<file path="src/rtl/crc4_arb.sv">
// Two-requester round-robin front end for a CRC-4 engine.
// One word is in flight at a time; the response is held until the consumer accepts it.
module crc4_arb #(
    parameter int TIMEOUT = 63,
    parameter int DW      = 26
) (
    input  logic          clk,
    input  logic          rst,
    input  logic          req0_valid,
    input  logic [DW-1:0] req0_data,
    output logic          req0_ready,
    input  logic          req1_valid,
    input  logic [DW-1:0] req1_data,
    output logic          req1_ready,
    output logic          eng_start,
    output logic [DW-1:0] eng_data,
    input  logic          eng_done,
    input  logic [3:0]    eng_crc,
    output logic          resp_valid,
    input  logic          resp_ready,
    output logic          resp_id,
    output logic [3:0]    resp_crc,
    output logic          resp_err
);

    localparam int CW = (TIMEOUT < 1) ? 1 : $clog2(TIMEOUT + 1);

    typedef enum logic [1:0] {
        IDLE,
        START,
        BUSY,
        RESP
    } state_t;

    state_t          state_reg, state_next;
    logic            rr_reg, rr_next;
    logic [CW-1:0]   cnt_reg, cnt_next;
    logic [DW-1:0]   data_reg, data_next;
    logic            id_reg, id_next;
    logic [3:0]      crc_reg, crc_next;
    logic            err_reg, err_next;

    logic            gnt0;
    logic            gnt1;

    // rr picks the winner only when both requesters contend.
    assign gnt0 = req0_valid && (!req1_valid || !rr_reg);
    assign gnt1 = req1_valid && (!req0_valid ||  rr_reg);

    // Ready is gated by rst so nothing is acknowledged while reset is held.
    assign req0_ready = (state_reg == IDLE) && !rst && gnt0;
    assign req1_ready = (state_reg == IDLE) && !rst && gnt1;

    assign eng_start  = (state_reg == START);
    assign eng_data   = data_reg;
    assign resp_valid = (state_reg == RESP);
    assign resp_id    = id_reg;
    assign resp_crc   = crc_reg;
    assign resp_err   = err_reg;

    always_ff @(posedge clk or posedge rst) begin
        if (rst) begin
            state_reg <= IDLE;
            rr_reg    <= 1'b0;
            cnt_reg   <= '0;
            data_reg  <= '0;
            id_reg    <= 1'b0;
            crc_reg   <= 4'h0;
            err_reg   <= 1'b0;
        end else begin
            state_reg <= state_next;
            rr_reg    <= rr_next;
            cnt_reg   <= cnt_next;
            data_reg  <= data_next;
            id_reg    <= id_next;
            crc_reg   <= crc_next;
            err_reg   <= err_next;
        end
    end

    always_comb begin
        state_next = state_reg;
        rr_next    = rr_reg;
        cnt_next   = cnt_reg;
        data_next  = data_reg;
        id_next    = id_reg;
        crc_next   = crc_reg;
        err_next   = err_reg;
        unique case (state_reg)
            IDLE: begin
                if (gnt0 || gnt1) begin
                    data_next  = gnt1 ? req1_data : req0_data;
                    id_next    = gnt1;
                    rr_next    = !gnt1;
                    state_next = START;
                end
            end
            START: begin
                cnt_next   = '0;
                state_next = BUSY;
            end
            BUSY: begin
                // A done in the same cycle as the timeout takes priority.
                if (eng_done) begin
                    crc_next   = eng_crc;
                    err_next   = 1'b0;
                    state_next = RESP;
                end else if (cnt_reg == CW'(TIMEOUT)) begin
                    crc_next   = 4'h0;
                    err_next   = 1'b1;
                    state_next = RESP;
                end else begin
                    cnt_next = cnt_reg + CW'(1);
                end
            end
            RESP: begin
                if (resp_ready) begin
                    state_next = IDLE;
                end
            end
            default: state_next = IDLE;
        endcase
    end

endmodule

</file>
<file path="config.mk">
export PLATFORM = ihp-sg13g2
export DESIGN_NAME = crc4_arb
export DESIGN_NICKNAME = d
export VERILOG_FILES = /design/src/rtl/crc4_arb.sv
export SDC_FILE = /design/constraint.sdc
export NUM_CORES = 1
export LEC_CHECK = 0
export BUFFER_PORTS_ARGS = -buffer_cell sg13g2_buf_2
export CAP_MARGIN = 5
export CORE_AREA = 35 35 138 141
export CTS_CLUSTER_SIZE = 7
export DETAILED_ROUTE_END_ITERATION = 8
export DIE_AREA = 0 0 173 176
export PLACE_DENSITY = 0.76
export SLEW_MARGIN = 20
export SYNTH_ARGS = -nofsm -noshare
export SYNTH_HDL_FRONTEND = slang
export SYNTH_SLANG_ARGS = --single-unit
</file>
<file path="constraint.sdc">
create_clock -name clk -period 2.9 [get_ports clk]
set_clock_uncertainty 0.2 [all_clocks]
set_input_delay 0.58 -clock clk [delete_from_list [all_inputs] [get_ports clk]]
set_output_delay 0.58 -clock clk [all_outputs]
set_load 0.05 [all_outputs]
</file>
==> summary.md, run 1 <==
| Metric | Value |
|---|---|
| Final net count | `424` |
| Total power | `2.421 mW` |
| Distinct cells, synth | `27` |
| Initial antenna violation count | `0` |
| Layout cell share with drive strength beyond 1 | `0.3025` |
| Die Wd | `~170 um` |
| Yosys reg bits | `41` |
| Register area share after synthesis | `0.4834` |
| Max-cap viol count | `0` |
| CP Data Required Time | `2.12 ns` |
| Final worst path period share | `0.7549` |
| Hpwl dp | `10170 um` |
| Synthesized net count | `306` |
| Pwr Density | `480.7 nW/um^2` |
| Post-synthesis simple-gate area fraction | `0.2939` |
| Final setup TNS | `0 ns` |
| Setup bufs post-CTS | `0` |
| Final ANT Viol Nets | `0` |
| Worst-margin pin slew | `0.2479 ns` |
| WHS Path Cells | `2` |
| Xor/xnor share of the synthesized area | `0` |
| Area grow syn2layout | `21.22%` |
| Outcome | `finished clean` |
| Worst r2r src | `state_reg[1]` |
| Compound-Gate Fraction of Synth Area | `0.1096` |
| Die H | `176 um` |
| Leak Pwr | `around 360 nW` |
| Clock-pin slew on the worst setup and hold paths | `0.04 ns` |
| WS Path Type | `input pin to primary output` |
| Max reg flops | `26` |
| Avg Cell Area, Syn | `17.03 um^2` |
| Diode count | `0` |
| Unrepaired setup endpoints after global routing | `false` |
| Via/cell ratio | `6.463` |
| Post-CTS Resized | `0` |
| Synthesis Warnings | `1` |
| Hold WC Path Type | `flip-flop to flip-flop` |
| HP Start | `resp_err` |
| Cells after Synth | `244` |
| Area of the core | `10480 um^2` |
| Tap cells | `0` |
| Largest net degree at the start of global routing | `9` |
| Vias in the first global route | `roughly 2500` |
| Final setup violating endpoints | `0` |
| Post-CTS Hold Fix Bufs | `0` |
| Row cnt | `27` |
| Vias | `2372` |
| WL/cell | `approximately 33 um` |
| Cts bufs inserted | `9` |
| # port buffers | `97` |
| Clock Sink Count | `around 40` |
| Relative slew slack | `0.9011` |
| Num ports | `98` |
| Post-synthesis cell area | `4155 um^2` |
| Maximum vdd drop | `4.778 mV` |
| Final hold violations | `0` |
| Crit path launch | `req1_valid` |
| Starting Density | `0.3963` |
| Gr ovfl total | `0` |
| Total GRT Usage | `0.05295` |
| CTS tree | `done` |
| Combinational family with the most area after synthesis | `simple AND/OR/NAND/NOR gates` |
| Die Area | `30450 um^2` |
| Root Buffer | `buf_4` |
| FF-to-FF path depth | `7` |
| Final Wtd Congestion | `0.5635` |
| Initial drt markers | `between 150 and 200` |
| Clock Latency Late Sink | `0.23 ns` |
| Minimum clock period | `between 2 and 2.5 ns` |
| Filler cells | `661` |
| Reg2reg end | `eng_data[21]` |
| DR DRC count | `0` |
| First-pass GRT wire length | `17630 um` |
| Max-fanout violation count | `0` |
| Slew Limit Fails | `0` |
| Drt first pass iters | `4` |
| Max Buffers Root-to-Sink | `2` |
| R2R setup slack | `approximately 1.2 ns` |
| CP startpoint kind | `input pin` |
| Nature of the critical path endpoint | `primary output` |
| WHS Endpoint | `resp_err` |
| Post-synthesis mux area share | `0` |
| Max FO, Critical Path | `8` |
| Fmax | `0.4568 GHz` |
| H-tree depth | `3` |
| Final WL | `12200 um` |
| Critical Path AT | `approximately 1.4 ns` |
==> where the power goes <==
part,internal (mW),switching (mW)
combinational,0.284,0.696
clock,0.121,0.139
sequential,1.09,0.0926
total,1.49,0.928
==> critical path, stage by stage <==
cell	delay, ns
buf_2	0.10
buf_1	0.18
nand2_1	0.18
and3_1	0.15
and2_1	0.08
buf_2	0.14
==> Yosys cell counts (all sizes together) <==
cell type,instances,area [um^2]
o21ai,33,299.4
inv,9,48.99
nand2b,6,54.43
dfrbpq,41,2009
a21oi,7,68.95
and4,1,14.52
buf,25,420.9
nand4,53,577.0
nand2,7,50.80
and3,4,50.80
nand3,32,290.3
and2,5,45.36
or2,3,27.22
a22oi,4,43.39
a221oi,3,43.55
nand3b,2,25.40
nor2b,3,30.84
nor2,5,43.55
nor4,1,10.89
==> stage by stage <==
stage,cells,worst slack [ns],cell area [um^2],util,hold WS [ns]
final,367,0.7109,5037,0.4804,0.09783
after global routing,367,0.6471,5037,0.4804,0.1151
after CTS,367,0.7072,5037,0.4804,0.1018
after detailed placement,351,0.7119,4868,0.4643,0.08881
after global placement,351,0.7775,4868,0.4643,0.07535
after floorplan,244,0.5214,4155,-,0.08215
==> layer usage <==
layer	wire, um	track usage	vias up
Metal5	13	0	-
Metal2	6022	0.1257	1105
Metal4	270	0	2
Metal1	-	-	1192
Metal3	5896	0.08992	73
==> logic make-up after synthesis <==
| logic type | Yosys count |
|---|---|
| AOI/OAI and AO/OA | 47 |
| and+or+nand+nor | 122 |
| buffers and inverters | 34 |
| DFF | 41 |
==> worst max-delay path by stage <==
stage	to	slack, ns	depth (start not counted)
after floorplan	req1_ready	0.52	2
after global placement	req0_ready	0.78	6
after detailed placement	req0_ready	0.71	6
after CTS	req0_ready	0.71	6
after global routing	req0_ready	0.65	6
final	req0_ready	0.71	6
==> layout make-up <==
class,count,area [um^2],area share
Sequential cell,41,2009,0.3988
Multi-Input combinational cell,169,1677,0.3329
Timing Repair Buffer,132,1134,0.2251
Clock buffer,9,130.6,0.02594
Inverter,9,48.99,0.009726
Clock inverter,7,38.10,0.007565
==> cell usage in the layout, fill, tap and decap left out, drive strengths merged <==
| master | Yosys | layout |
|---|---|---|
| a21oi | 7 | 7 |
| a221oi | 3 | 3 |
| a22oi | 4 | 4 |
| and2 | 5 | 5 |
| and3 | 4 | 4 |
| and4 | 1 | 1 |
| buf | 25 | 141 |
| dfrbpq | 41 | 41 |
| inv | 9 | 16 |
| nand2 | 7 | 7 |
| nand2b | 6 | 6 |
| nand3 | 32 | 32 |
| nand3b | 2 | 2 |
| nand4 | 53 | 53 |
| nor2 | 5 | 5 |
| nor2b | 3 | 3 |
| nor4 | 1 | 1 |
| o21ai | 33 | 33 |
| or2 | 3 | 3 |
Power figures use the tool's default switching activity.
==> run 2, diff against run 1 <==
PLACE_DENSITY = 0.79   (was 0.76)
clock period = 1.9 ns   (was 2.9 ns; I/O delays follow)
==> summary.md, run 2 (synthesis gave the netlist of run 1 again) <==
| Metric | Value |
|---|---|
| Non-Filler Instances | `376` |
| Dpl ws | `0.3165 ns` |
| Clock Latency Late Sink | `0.23 ns` |
| Largest net degree at the start of global routing | `9` |
| Final worst path period share | `0.8391` |
| CP Cell Sequence | `buf_1 -> inv_1 -> nor2_1 -> buf_2` |
| Filler cells | `about 660` |
| WL/cell | `31.88 um` |
| Cts bufs inserted | `9` |
| Hold slack | `0.08876 ns` |
| Worst-margin pin slew | `between 0.2 and 0.25 ns` |
| Outcome | `finished clean` |
| Max FO, Critical Path | `8` |
| Final WL | `11990 um` |
| Multi-input gate area | `1677 um^2` |
| Leak Pwr | `357.9 nW` |
| Total power | `3.686 mW` |
| Max reg flops | `26` |
| # port buffers | `97` |
| Setup bufs post-CTS | `0` |
| Die Wd | `173 um` |
| Pint | `roughly 2.3 mW` |
| CP Data Required Time | `1.32 ns` |
| Die Area | `30450 um^2` |
| Pwr Density | `722.0 nW/um^2` |
| Unrepaired setup endpoints after global routing | `false` |
| Worst path max stage delay | `0.22 ns` |
| Hold WC Path Type | `flip-flop to flip-flop` |
| Clock Sink Count | `41` |
| Crit path launch | `state_reg[0]` |
| Setup ws final | `0.3057 ns` |
| Initial antenna violation count | `0` |
| First-pass GRT wire length | `17680 um` |
| Layout cell share with drive strength beyond 1 | `0.3005` |
| Final net count | `433` |
| Die H | `176 um` |
| Post-CTS Resized | `0` |
| Clock-pin slew on the worst setup and hold paths | `0.04 ns` |
| Num ports | `98` |
| Switching power | `1.399 mW` |
| Hpwl dp | `10130 um` |
| Slew Limit Fails | `0` |
| Tap cells | `0` |
| Max-cap viol count | `0` |
| Max-fanout violation count | `0` |
| Final ANT Viol Nets | `0` |
| Max Buffers Root-to-Sink | `2` |
| WS Path Type | `flip-flop to primary output` |
| CTS tree | `done` |
| Vias | `2361` |
| Maximum vdd drop | `7.844 mV` |
| Diode count | `0` |
| Delay-heaviest family, CP | `buffers and inverters` |
| Post-CTS Hold Fix Bufs | `0` |
| DR DRC count | `0` |
| HP Start | `resp_err` |
| Most frequent cells in the layout | `98 x buf_2, 53 x nand4_1, 43 x buf_1` |
| Total GRT Usage | `0.05245` |
| Area of the core | `around 10000 um^2` |
| Area grow syn2layout | `22.88%` |
| Final setup violating endpoints | `0` |
| Critical Path AT | `1.01 ns` |
| Combinational cell fraction of total power | `0.407` |
| Relative slew slack | `0.9066` |
| Seq pwr share | `0.488` |
| Final hold violations | `0` |
| Drt first pass iters | `4` |
| Slowest cell on crit path | `dfrbpq_1` |
| Starting Density | `0.3963` |
| CP bufs+invs | `3` |
| Placed Area | `4937 um^2` |
| Initial drt markers | `121` |
| Minimum clock period | `1.594 ns` |
| Placed Instances | `360` |
| H-tree depth | `3` |
| Clk network pwr share | `0.105` |
| Final setup TNS | `0 ns` |
| Root Buffer | `buf_4` |
| Vias in the first global route | `2394` |
| Via/cell ratio | `6.279` |
| Fmax | `0.6272 GHz` |
| Final Util | `0.4870` |
| Row cnt | `27` |
| CP startpoint kind | `flip-flop` |
| Sequential standard cell area | `approximately 2000 um^2` |
| Nature of the critical path endpoint | `primary output` |
| Net Sw Frac | `0.3796` |
| Design area | `5106 um^2` |
| Worst r2r src | `state_reg[1]` |
| Most common cell after layout, fill and taps aside | `buf_2` |
| Gr ovfl total | `0` |
| Final Wtd Congestion | `about 0.54` |
-- run 2: changes by cell type in the layout (fill, tap and decap cells not counted) --
cell / change
inv_1: -1
buf_2: +1
inv_2: +1
buf_1: +8
-- run 2: final timing paths --
path | endpoint | slack [ns] | cells after the start
max reg2reg | eng_data[21] | 0.43 | 6
min in group asynchronous | eng_data[12] | 0.23 | 2
max | resp_valid | 0.31 | 4
max in group asynchronous | cnt_reg[0] | 0.79 | 4
min | resp_err | 0.09 | 2
min reg2reg | resp_err | 0.09 | 2
-- run 2: power by group through the flow --
stage | logic [mW] | registers (mW) | clock network (mW)
after detailed placement | 1.51 | 1.82 | 0
after global placement | 1.50 | 1.81 | 0
after CTS | 1.52 | 1.80 | 0.400
after global routing | 1.62 | 1.82 | 0.432
final | 1.50 | 1.80 | 0.386
after floorplan | 0.732 | 2.26 | 0
-- run 2: area by class of cell --
type | instances | share of cell area
clock inverters | 7 | 0.007463
inverters | 9 | 0.009950
flip-flops and latches | 41 | 0.3934
multi-input cells | 169 | 0.3284
repair buffers | 141 | 0.2353
clock buffers | 9 | 0.02559
-- run 2: tightest hold or removal path, cell delays in order (launching register included) --
cell	delay [ns]
dfrbpq_1	0.18
inv_1	0.03
a22oi_1	0.04
-- run 2: metal layers --
layer	vias to the layer above	wire, um	track usage
Metal1	1212	-	-
Metal4	0	407	0
Metal3	80	4835	0.07482
Metal2	1069	6744	0.1429
Metal5	-	0	0
